$ cat src/rtl/fft16_frame_sequencer_pkg.sv
`default_nettype none
// ============================================================================
// Module      : fft16_frame_sequencer_pkg
// Description : Shared sizes, state encoding and lane-reorder helper for the
//               16-point FFT frame sequencer.
// Revision    : 1.0 - initial release
// ============================================================================
package fft16_frame_sequencer_pkg;

    localparam int N_DEFAULT       = 16;
    localparam int STAGES_DEFAULT  = 4;
    localparam int TIMEOUT_DEFAULT = 1024;

    typedef enum logic [2:0] {
        ST_IDLE   = 3'd0,
        ST_LOAD   = 3'd1,
        ST_START  = 3'd2,
        ST_WAIT   = 3'd3,
        ST_UNLOAD = 3'd4
    } seq_state_e;

    // The core emits bins in bit-reversed lane order.
    function automatic logic [3:0] bitrev4(input logic [3:0] k);
        return {k[0], k[1], k[2], k[3]};
    endfunction

endpackage
`default_nettype wire

$ cat src/rtl/fft16_frame_sequencer.sv
`default_nettype none
// ============================================================================
// Module      : fft16_frame_sequencer
// Description : Frames a serial complex sample stream for the FFT16 core and
//               streams the results back out in natural bin order.
// Revision    : 1.0 - initial release
// ============================================================================
module fft16_frame_sequencer
    import fft16_frame_sequencer_pkg::*;
#(
    parameter int N       = N_DEFAULT,
    parameter int STAGES  = STAGES_DEFAULT,
    parameter int TIMEOUT = TIMEOUT_DEFAULT
) (
    input  logic                          i_clk,
    input  logic                          i_rst,
    input  logic                          i_s_valid,
    output logic                          o_s_ready,
    input  logic [N-1:0]                  i_s_re,
    input  logic [N-1:0]                  i_s_im,
    output logic                          o_fft_start,
    output logic [(1<<STAGES)*N-1:0]      o_fft_in_re,
    output logic [(1<<STAGES)*N-1:0]      o_fft_in_im,
    input  logic                          i_fft_done,
    input  logic [(1<<STAGES)*N-1:0]      i_fft_out_re,
    input  logic [(1<<STAGES)*N-1:0]      i_fft_out_im,
    output logic                          o_m_valid,
    input  logic                          i_m_ready,
    output logic [2*N-1:0]                o_m_data,
    output logic [STAGES-1:0]             o_m_index,
    output logic                          o_m_last,
    output logic                          o_busy,
    output logic                          o_timeout
);

    localparam int LANES = 1 << STAGES;
    localparam int TW    = $clog2(TIMEOUT);

    seq_state_e             state_q, state_d;
    logic [STAGES-1:0]      wr_idx_q, wr_idx_d;
    logic [STAGES-1:0]      rd_idx_q, rd_idx_d;
    logic [TW-1:0]          tmo_cnt_q, tmo_cnt_d;
    logic [LANES*N-1:0]     frame_re_q, frame_re_d, frame_im_q, frame_im_d;
    logic [LANES*N-1:0]     res_re_q, res_re_d, res_im_q, res_im_d;
    logic                   s_ready_q, s_ready_d;
    logic                   fft_start_q, fft_start_d;
    logic                   m_valid_q, m_valid_d;
    logic [2*N-1:0]         m_data_q, m_data_d;
    logic [STAGES-1:0]      m_index_q, m_index_d;
    logic                   m_last_q, m_last_d;
    logic                   busy_q, busy_d;
    logic                   timeout_q, timeout_d;

    always_comb begin
        state_d    = state_q;
        wr_idx_d   = wr_idx_q;
        rd_idx_d   = rd_idx_q;
        tmo_cnt_d  = tmo_cnt_q;
        frame_re_d = frame_re_q;
        frame_im_d = frame_im_q;
        res_re_d   = res_re_q;
        res_im_d   = res_im_q;
        timeout_d  = timeout_q;

        case (state_q)
            ST_IDLE: state_d = ST_LOAD;
            ST_LOAD: begin
                if (i_s_valid && s_ready_q) begin
                    frame_re_d[wr_idx_q*N +: N] = i_s_re;
                    frame_im_d[wr_idx_q*N +: N] = i_s_im;
                    wr_idx_d = wr_idx_q + 1'b1;
                    if (wr_idx_q == STAGES'(LANES-1)) state_d = ST_START;
                end
            end
            ST_START: begin
                tmo_cnt_d = '0;
                state_d   = ST_WAIT;
            end
            ST_WAIT: begin
                // A done arriving on the final timeout cycle still wins.
                if (i_fft_done) begin
                    for (int k = 0; k < LANES; k++) begin
                        res_re_d[k*N +: N] = i_fft_out_re[int'(bitrev4(4'(k)))*N +: N];
                        res_im_d[k*N +: N] = i_fft_out_im[int'(bitrev4(4'(k)))*N +: N];
                    end
                    rd_idx_d = '0;
                    state_d  = ST_UNLOAD;
                end else if (tmo_cnt_q == TW'(TIMEOUT-1)) begin
                    timeout_d = 1'b1;
                    state_d   = ST_LOAD;
                end else begin
                    tmo_cnt_d = tmo_cnt_q + 1'b1;
                end
            end
            ST_UNLOAD: begin
                if (m_valid_q && i_m_ready) begin
                    if (m_last_q) state_d  = ST_LOAD;
                    else          rd_idx_d = rd_idx_q + 1'b1;
                end
            end
            default: state_d = ST_IDLE;
        endcase

        // Outputs are registered from the next state so they align with it.
        s_ready_d   = (state_d == ST_LOAD);
        fft_start_d = (state_d == ST_START);
        busy_d      = (state_d != ST_LOAD);
        m_valid_d   = (state_d == ST_UNLOAD);
        m_data_d    = '0;
        m_index_d   = '0;
        m_last_d    = 1'b0;
        if (state_d == ST_UNLOAD) begin
            m_data_d  = {res_re_d[rd_idx_d*N +: N], res_im_d[rd_idx_d*N +: N]};
            m_index_d = rd_idx_d;
            m_last_d  = (rd_idx_d == STAGES'(LANES-1));
        end
    end

    always_ff @(posedge i_clk or negedge i_rst) begin
        if (!i_rst) begin
            state_q     <= ST_IDLE;
            wr_idx_q    <= '0;
            rd_idx_q    <= '0;
            tmo_cnt_q   <= '0;
            frame_re_q  <= '0;
            frame_im_q  <= '0;
            res_re_q    <= '0;
            res_im_q    <= '0;
            s_ready_q   <= 1'b0;
            fft_start_q <= 1'b0;
            m_valid_q   <= 1'b0;
            m_data_q    <= '0;
            m_index_q   <= '0;
            m_last_q    <= 1'b0;
            busy_q      <= 1'b0;
            timeout_q   <= 1'b0;
        end else begin
            state_q     <= state_d;
            wr_idx_q    <= wr_idx_d;
            rd_idx_q    <= rd_idx_d;
            tmo_cnt_q   <= tmo_cnt_d;
            frame_re_q  <= frame_re_d;
            frame_im_q  <= frame_im_d;
            res_re_q    <= res_re_d;
            res_im_q    <= res_im_d;
            s_ready_q   <= s_ready_d;
            fft_start_q <= fft_start_d;
            m_valid_q   <= m_valid_d;
            m_data_q    <= m_data_d;
            m_index_q   <= m_index_d;
            m_last_q    <= m_last_d;
            busy_q      <= busy_d;
            timeout_q   <= timeout_d;
        end
    end

    assign o_s_ready   = s_ready_q;
    assign o_fft_start = fft_start_q;
    assign o_fft_in_re = frame_re_q;
    assign o_fft_in_im = frame_im_q;
    assign o_m_valid   = m_valid_q;
    assign o_m_data    = m_data_q;
    assign o_m_index   = m_index_q;
    assign o_m_last    = m_last_q;
    assign o_busy      = busy_q;
    assign o_timeout   = timeout_q;

endmodule
`default_nettype wire

$ cat config.mk
export PLATFORM = ihp-sg13g2
export DESIGN_NAME = fft16_frame_sequencer
export DESIGN_NICKNAME = d
export VERILOG_FILES = /design/src/rtl/fft16_frame_sequencer_pkg.sv /design/src/rtl/fft16_frame_sequencer.sv
export SDC_FILE = /design/constraint.sdc
export NUM_CORES = 1
export LEC_CHECK = 0
export BUFFER_PORTS_ARGS = -buffer_cell sg13g2_buf_4
export CAP_MARGIN = 20
export CORE_UTILIZATION = 50
export CTS_CLUSTER_SIZE = 4
export DETAILED_ROUTE_END_ITERATION = 10
export PLACE_DENSITY = 0.75
export SLEW_MARGIN = 10
export SYNTH_ARGS = -nofsm -noshare
export SYNTH_HDL_FRONTEND = slang
export SYNTH_SLANG_ARGS = --single-unit
$ cat constraint.sdc
create_clock -name i_clk -period 1.9 [get_ports i_clk]
set_input_delay 0.285 -clock i_clk [delete_from_list [all_inputs] [get_ports i_clk]]
set_output_delay 0.285 -clock i_clk [all_outputs]
set_load 0.005 [all_outputs]
==> impl_results.md, run 1 <==
- Status: complete, but fails checks
- Violated checks: max-fanout violations
- CTS tree: built
- Worst hold start: i_fft_out_re[40]
- Commonest non-fill, non-tap cell in the layout: buf_4
- Fmax: 534 MHz
- Tot Pwr: 0.122 W
- Setup Crit Path Kind: flip-flop to flip-flop
- Pwr/cell area: 885 mW/mm2
- Required @ worst endpoint: 2.20 ns
- Final Cell Area: 0.137 mm2
- Nature of the critical path endpoint: flip-flop
- Clock latency on the worst-skew pair: 0.43 ns
- Row cnt: 113
- Number of vias per cell: 7.27
- Startpoint types: flip-flop
- Tapcell Cnt: 0
- Root Buffer: buf_16
- GPL Wtd Cong: 0.624
- R2r startpoint: rd_idx_q[1]
- Max-cap violation count: 0
- # IOs: 1103
- Post-synthesis register bit count: 1086
- Via count: 50200
- Layout Skew: 0.0259 ns
- Min Tclk post-route: 1.87 ns
- Critical path fanouts, max: 8
- Cell family with most CP delay: buffers and inverters
- CP cell instances: buf_2, buf_1, buf_1, mux2_1, a21oi_1, o21ai_1, nand2_1, a21oi_1, a21o_1
- Fillers: 6202
- Max VDD drop: 0.0250 V
- Top-area cell type share of the netlist area: 57.5%
- CTS buffer count: 353
- Detail Route Antenna Nets: 0
- CP max stage cell: buf_1
- Die width: 465 um
- Final setup viols: 0
- Max H-tree Level: 6
- DPL Wire Length: 218000 um
- Die area: 0.216 mm2
- Hold path endpoint: res_re_q[72]
- Fin nets: 7403
- R2R setup slack: 0.03 ns
- Slew Limit Fails: 0
- Starting density of the core: 50.4%
- Pre-Repair DR Iteration Count: 5
- Layout area overhead: 48.5%
- Slew headroom: 86.3%
- Setup TNS: 0 ns
- Die height: 465 um
- Syn Area/Cell: 20.7 um2
- Pins over their fanout limit: 2
- Initial antenna violation count: 4
- WL per Instance: 47.8 um
- Leak Pwr: 4630 nW
- Synthesized instance count: 4473
- Largest net degree at the start of global routing: 17
- # DRC: 0
- Register area share after synthesis: 57.5%
- Core region area: 0.183 mm2
- Clock Pin Slew Worst Setup and Hold Paths: 0.02 ns
- R2r endpoint: o_m_data[3]
- Main area contributors after synthesis: dfrbpq_1, mux2_1, o21ai_1
- Worst EP arrival: 2.17 ns
- Routed Wire Length: 330000 um
- Vias in the first global route: 46900
- Layout cell share with drive strength beyond 1: 27.1%
- Pin slew with the least headroom to its limit: 0.345 ns
- Leading area contributor after synthesis: dfrbpq_1
- Post-synth top flop: dfrbpq_1
- Tcrit/Tclk final: 98.6%
- HP Class: input pin to flip-flop
- Mapped Area: 0.0925 mm2
- Clock sink total: 1086
- Fin Hold WS: 0.0757 ns
- Critical path buffer and inverter count: 3
- Global route overflow: 0
- Layout Utilization: 74.9%
- Placed Area: 0.111 mm2
- R2R depth: 9
- Syn Nets: 5022
- Yosys cell types: 39
- Initial DRC Count: 4876
- CP peak stage delay: 0.29 ns
- Gr usage total: 18.4%
- Final hold violation count: 0
- Port buffer count: 1102
- Clk buf depth: 4
- Yosys Warn Count: 1
- Most frequent cells in the layout: buf_4, dfrbpq_1, mux2_1, o21ai_1, buf_1
- First-pass GRT wire length: 442000 um
- Worst hold path stage count: 3
-- tightest hold or removal path: cells and delay by family --
kind	cells	cell delay, ns
buffers and inverters	1	0.06
AND/OR/NAND/NOR	1	0.06
AO/OA/AOI/OAI	1	0.05
-- flip-flops by register name, summed over array words and instances (netlist names), 10 cells and up --
name         flops
o_fft_in_im    256
o_fft_in_re    256
res_im_q       256
res_re_q       256
o_m_data        32
tmo_cnt_q       10
-- power by group --
group / switching (W) / total (W) / internal, W
Sequential: 0.00524 / 0.0504 / 0.0451
Clock: 0.0112 / 0.0418 / 0.0306
Combinational: 0.0144 / 0.0295 / 0.0151
Total: 0.0309 / 0.122 / 0.0908
-- how the worst max path moves through the flow --
| stage | startpoint | cells past startpoint | slack, ns | end |
|---|---|---|---|---|
| floorplan | state_q[0] | 11 | 0.28 | o_m_data[30] |
| detailed placement | i_m_ready | 12 | -0.16 | o_m_data[14] |
| global route | o_m_valid | 10 | -0.06 | res_re_q[184] |
| finish | rd_idx_q[1] | 9 | 0.03 | o_m_data[3] |
| CTS | state_q[0] | 12 | 0.002 | o_m_data[14] |
| global placement | i_m_ready | 11 | -0.09 | o_m_data[7] |
-- kinds of logic (layout without fill, tap and decap cells) --
family	count (synthesis)	after routing	share of synthesized area (%)
compound gates	1054	1054	11.0
xor+xnor	8	8	0.125
buf+inv	491	2919	6.42
flops	1086	1086	57.5
mux	775	775	15.2
other cells	0	5	0
simple gates	1059	1059	9.71
-- cell usage after synthesis, types with 4 or more instances --
cell type / count
mux2_1: 775
nand2b_1: 102
nand3_1: 74
and3_1: 12
a21oi_2: 6
buf_2: 134
nand4_1: 4
inv_1: 44
nor4_1: 12
a221oi_1: 39
nor2b_1: 10
o21ai_1: 662
dfrbpq_1: 1086
or3_1: 61
a21oi_1: 191
buf_1: 114
nor2_1: 136
buf_4: 129
nand2_1: 493
nor3_1: 24
a21o_1: 74
buf_16: 9
and2_1: 49
buf_8: 57
nor2b_2: 4
or2_1: 28
nand3b_1: 36
xnor2_1: 6
a22oi_1: 82
-- area by class of cell --
type                            instances  area (um2)  area share, %
Sequential cell                      1086       53200           38.7
Clock buffer                          401       18200           13.2
Clock inverter                          1        7.26        0.00528
Antenna cell                            5        27.2         0.0198
Inverter                               48         276          0.201
Timing Repair Buffer                 2469       32300           23.5
Multi-Input combinational cell       2896       33500           24.4
-- routing by layer --
metal | vias to the layer above | routed length, um | global-route usage, %
Metal1 | 21400 | - | -
Metal2 | 25100 | 162000 | 45.9
Metal3 | 3628 | 132000 | 26.6
Metal4 | 134 | 33400 | 2.78
Metal5 | - | 2160 | 0.380
-- through the flow --
stage               std cells  setup WS (ns)
global route             6901        -0.0644
CTS                      6795        0.00152
floorplan                4473          0.276
global placement         5996        -0.0912
detailed placement       6001         -0.155
finish                   6906         0.0259
-- timing repair --
action / CTS / global route
setup buffers: 2 / 20
endpoints found under the setup margin: 24 / 213
hold buffers: 390 / 87
gates resized for setup: 7 / 59
endpoints found under the hold margin: 398 / 114
pin swaps: 1 / 22
No activity file was read; power rests on OpenSTA's default activity.
==> run 2, diff against run 1 <==
- BUFFER_PORTS_ARGS: -buffer_cell sg13g2_buf_4 -> -buffer_cell sg13g2_buf_2
- CTS_BUF_LIST: not set -> sg13g2_buf_8
==> run 2 against run 1 <==
The run ends with max-fanout violations, negative setup slack unresolved. Clock skew down 0.0012 ns. Worst setup slack worse by 0.056 ns. Via count shrank 3.3%. Non-clock buffer count is 60 higher. Total power decreased by 18%. Sequential power decreased by 0.8%. Count of clock-buffer cells in the layout did not move. Sequential share of layout area up 4.2 points. First-iteration DRC count is 2.6% lower. Flip-flop and latch count unchanged. Register-to-register slack lost 0.06 ns. Utilization down 7.4 points. Critical path type unchanged.
==> impl_results.md, run 2 (same netlist as run 1, synthesis figures left out) <==
- Clk buf depth: 4
- Row cnt: 113
- Max-cap violation count: 0
- Slew Limit Fails: 0
- CP peak stage delay: 0.35 ns
- Tcrit/Tclk final: 102%
- Starting density of the core: 50.4%
- Worst setup margin: -0.0297 ns
- ANT cells: 0
- Final setup viols: 1
- CP cell instances: nor2b_2, nand3_1, buf_2, buf_8, buf_16, mux2_1, a221oi_1, o21ai_1, nand4_1, buf_4, o21ai_1
- # IOs: 1103
- CTS buffer count: 353
- CTS tree: built
- Routed Wire Length: 300000 um
- Root Buffer: buf_8
- Fmax: 518 MHz
- Clock latency on the worst-skew pair: 0.49 ns
- Most frequent cells in the layout: buf_2, dfrbpq_1, mux2_1, o21ai_1, buf_1
- Pwr/cell area: 806 mW/mm2
- Fin nets: 7463
- Vias in the first global route: 46500
- Die area: 0.216 mm2
- Largest net degree at the start of global routing: 17
- Layout Skew: 0.0247 ns
- Critical path buffer and inverter count: 4
- Cell family with most CP delay: simple AND/OR/NAND/NOR gates
- CP dominant cell by count: o21ai_1
- Leak Pwr: 4990 nW
- Global route overflow: 0
- Fin Hold WS: 0.0788 ns
- Tapcell Cnt: 0
- Max H-tree Level: 6
- Pins over their fanout limit: 1
- Number of vias per cell: 6.98
- Startpoint types: flip-flop
- Tot Pwr: 0.0999 W
- Violated checks: max-fanout violations, negative setup slack
- Commonest non-fill, non-tap cell in the layout: buf_2
- # DRC: 0
- Clock Pin Slew Worst Setup and Hold Paths: 0.03 ns
- Pre-Repair DR Iteration Count: 5
- HP Class: input pin to flip-flop
- Die height: 465 um
- Layout Utilization: 67.5%
- Via count: 48600
- Setup Crit Path Kind: flip-flop to flip-flop
- RSZ-0062 raised after global routing: true
- Min Tclk post-route: 1.93 ns
- Dpl cells: 6040
- Critical path fanouts, max: 6
- Detail Route Antenna Nets: 0
- Layout cell share with drive strength beyond 1: 27.5%
- Cell Count, Final, Fillers Out: 6961
- Core region area: 0.183 mm2
- WL per Instance: 43.1 um
- DPL Wire Length: 215000 um
- Worst EP arrival: 2.26 ns
- GPL Wtd Cong: 0.614
- First-pass GRT wire length: 417000 um
- CP max stage cell: nand4_1
- Gr usage total: 17.2%
- Required @ worst endpoint: 2.23 ns
- Clock sink total: 1086
- Nature of the critical path endpoint: flip-flop
- Die width: 465 um
- Layout area overhead: 33.9%
- Initial antenna violation count: 6
- Max VDD drop: 0.0159 V
- Initial DRC Count: 4747
- Final hold violation count: 0
- Pin slew with the least headroom to its limit: 0.446 ns
- Slew headroom: 82.2%
- Port buffer count: 1102
- Status: complete, but fails checks
run 2: changes by cell type in the layout (fill, tap and decap cells not counted), sizes merged:
cell	before	now
dlygate4sd3	477	500
antennanp	5	0
buf	2393	2430
run 2: cell type report:
class                   instances  area (um2)
flip-flops and latches       1086       53200
clock inverters                 1        7.26
fillers                      7591       59600
repair buffers               2529       27500
clock buffers                 401        9460
inverters                      48         278
multi-input cells            2896       33500
run 2: power by group:
part | switching, W | internal [W]
Clock | 0.00822 | 0.0154
Combinational | 0.0132 | 0.0130
Sequential | 0.00494 | 0.0451
Total | 0.0263 | 0.0735
run 2: timing repair:
action	CTS	global route
setup buffers	1	18
hold buffers	494	6
endpoints found under the setup margin	32	141
pin swaps	3	18
gates resized for setup	12	59
hold endpoints to repair	494	6
run 2: stage by stage:
step / TNS, ns / cell area, um2 / worst slack, ns
final: -0.0297 / 124000 / -0.0297
after global routing: -0.192 / 124000 / -0.0479
after CTS: -0.0308 / 123000 / -0.0308
after detailed placement: -4.35 / 106000 / -0.199
after global placement: -0.219 / 106000 / -0.111
after floorplan: 0 / 92500 / 0.276
run 2: layer usage:
layer	track usage, %	vias up	share of wire (%)	routed length, um
Metal1	-	21500	-	-
Metal2	41.8	24000	48	143000
Metal3	26.1	3072	42	127000
Metal4	2.44	72	9.6	28800
Metal5	0.0173	-	0.19	556
run 2: worst paths after layout:
path | slack [ns] | startpoint | cells past startpoint | end
worst max-delay path | -0.03 | o_m_valid | 11 | o_m_data[2]
worst min-delay path | 0.08 | i_fft_out_re[3] | 2 | res_re_q[3]
worst max register to register | -0.03 | o_m_valid | 11 | o_m_data[2]
worst min register to register | 0.28 | o_fft_in_re[226] | 2 | o_fft_in_re[226]
max in group asynchronous | 0.64 | i_rst | 5 | res_im_q[195]
min in group asynchronous | 0.48 | i_rst | 3 | res_im_q[105]
==> run 3, diff against run 2 <==
- CORE_UTILIZATION: 50 -> 55
- PLACE_DENSITY: 0.75 -> 0.82
- SLEW_MARGIN: 10 -> not set
==> run 3 against run 2 <==
The flow still finishes with violations (max-fanout violations, negative setup slack). Die area down 8.4%. Clock skew up 0.0061 ns. Count of clock-buffer cells in the layout did not move. Sequential share of layout area is 0.20 points lower.
==> impl_results.md, run 3 (same netlist as run 1, synthesis figures left out) <==
- Status: complete, but fails checks
- Violated checks: max-fanout violations, negative setup slack
- Largest net degree at the start of global routing: 17
- Layout Utilization: 74.5%
- CTS buffer count: 353
- Max VDD drop: 0.0254 V
- Starting density of the core: 55.4%
- Number of vias per cell: 7.68
- Pin slew with the least headroom to its limit: 0.522 ns
- Final setup viols: 12
- Leak Pwr: 4040 nW
- Critical path buffer and inverter count: 2
- Fmax: 516 MHz
- Pins over their fanout limit: 1
- Most frequent cells in the layout: buf_2, dfrbpq_1, mux2_1, o21ai_1, buf_1
- Commonest non-fill, non-tap cell in the layout: buf_2
- Die width: 445 um
- Routed Wire Length: 344000 um
- Tot Pwr: 0.103 W
- Initial DRC Count: 6987
- Nature of the critical path endpoint: flip-flop
- Layout cell share with drive strength beyond 1: 28.1%
- Root Buffer: buf_8
- Fillers: 5817
- Place WS: -0.141 ns
- Worst EP arrival: 2.26 ns
- RSZ-0062 raised after global routing: true
- Clock sink total: 1086
- Clk buf depth: 4
- Required @ worst endpoint: 2.22 ns
- Setup Crit Path Kind: flip-flop to flip-flop
- Clock latency on the worst-skew pair: 0.50 ns
- Initial antenna violation count: 6
- Cell family with most CP delay: simple AND/OR/NAND/NOR gates
- # IOs: 1103
- Die area: 0.198 mm2
- Area occupied by multi-input gates: 0.0335 mm2
- Via count: 53400
- DPL Wire Length: 213000 um
- First-pass GRT wire length: 459000 um
- # DRC: 0
- Layout area overhead: 34.5%
- Layout Skew: 0.0308 ns
- ANT cells: 0
- GPL Wtd Cong: 0.623
- Slew headroom: 79.2%
- Tcrit/Tclk final: 102%
- Vias in the first global route: 48800
- Max H-tree Level: 6
- Fin nets: 7452
- Pwr/cell area: 825 mW/mm2
- Core region area: 0.167 mm2
- Max-cap violation count: 0
- Critical path fanouts, max: 8
- Global route overflow: 0
- CP max stage cell: nand2_1
- Port buffer count: 1102
- Worst setup margin: -0.0387 ns
- CP dominant cell by count: buf_1
- Final hold violation count: 0
- Tapcell Cnt: 0
- Dpl cells: 6015
- Sequential Area: 0.0532 mm2
- Startpoint types: flip-flop
- CP cell instances: nor2_1, nand2b_1, and2_1, buf_1, buf_1, nand2_1, o21ai_1
- WL per Instance: 49.5 um
- HP Class: input pin to flip-flop
- Clock Pin Slew Worst Setup and Hold Paths: 0.03 ns
- Cell Count, Final, Fillers Out: 6950
- Fin Hold WS: 0.0687 ns
- Row cnt: 108
- Detail Route Antenna Nets: 0
- CTS tree: built
- Gr usage total: 20.9%
- Slew Limit Fails: 0
- Pre-Repair DR Iteration Count: 5
- CP peak stage delay: 0.30 ns
- Min Tclk post-route: 1.94 ns
- Die height: 445 um
## run 3: power by group
group          internal, W  total (W)  switching (W)
Sequential          0.0451     0.0507        0.00559
Combinational       0.0132     0.0278         0.0146
Clock               0.0155     0.0243        0.00887
Total               0.0737      0.103         0.0291
## run 3: area by class of cell
class                   count  area share (%)
multi-input cells        2896            26.9
clock buffers             401            7.60
flip-flops and latches   1086            42.8
inverters                  48           0.223
clock inverters             1         0.00583
repair buffers           2518            22.5
## run 3: per-layer routing
metal / vias up / wire (um) / share of wire [%] / GRT usage (%)
Metal4: 322 / 55700 / 16 / 5.65
Metal5: - / 3710 / 1.1 / 0.350
Metal2: 25900 / 154000 / 45 / 51.5
Metal3: 5666 / 130000 / 38 / 28.8
Metal1: 21500 / - / - / -
## run 3: metrics by stage
step / cell area (um2) / setup TNS, ns
2_1_floorplan: 92500 / 0
3_3_place_gp: 106000 / -1.28
3_5_place_dp: 106000 / -2.34
4_1_cts: 124000 / 0
5_1_grt: 124000 / -0.997
6_report: 124000 / -0.181
## run 3: worst paths after layout
kind                                     to         startpoint  slack, ns  cells after the start
max in group asynchronous      res_re_q[81]              i_rst       0.81                      6
max                        o_fft_in_im[217]        wr_idx_q[2]      -0.04                      7
min reg2reg                 o_fft_in_re[73]    o_fft_in_re[73]       0.28                      2
max reg2reg                o_fft_in_im[217]        wr_idx_q[2]      -0.04                      7
min in group asynchronous   o_fft_in_re[71]              i_rst       0.34                      2
min                           res_re_q[215]  i_fft_out_re[183]       0.07                      2
## run 3: repair_timing
item / in CTS / in global routing
cloned: 0 / 0
hold endpoints to repair: 488 / 23
resized for setup: 8 / 74
setup endpoints to repair: 21 / 98
setup buffers: 6 / 23
pin swaps: 6 / 28
hold buffers: 488 / 17
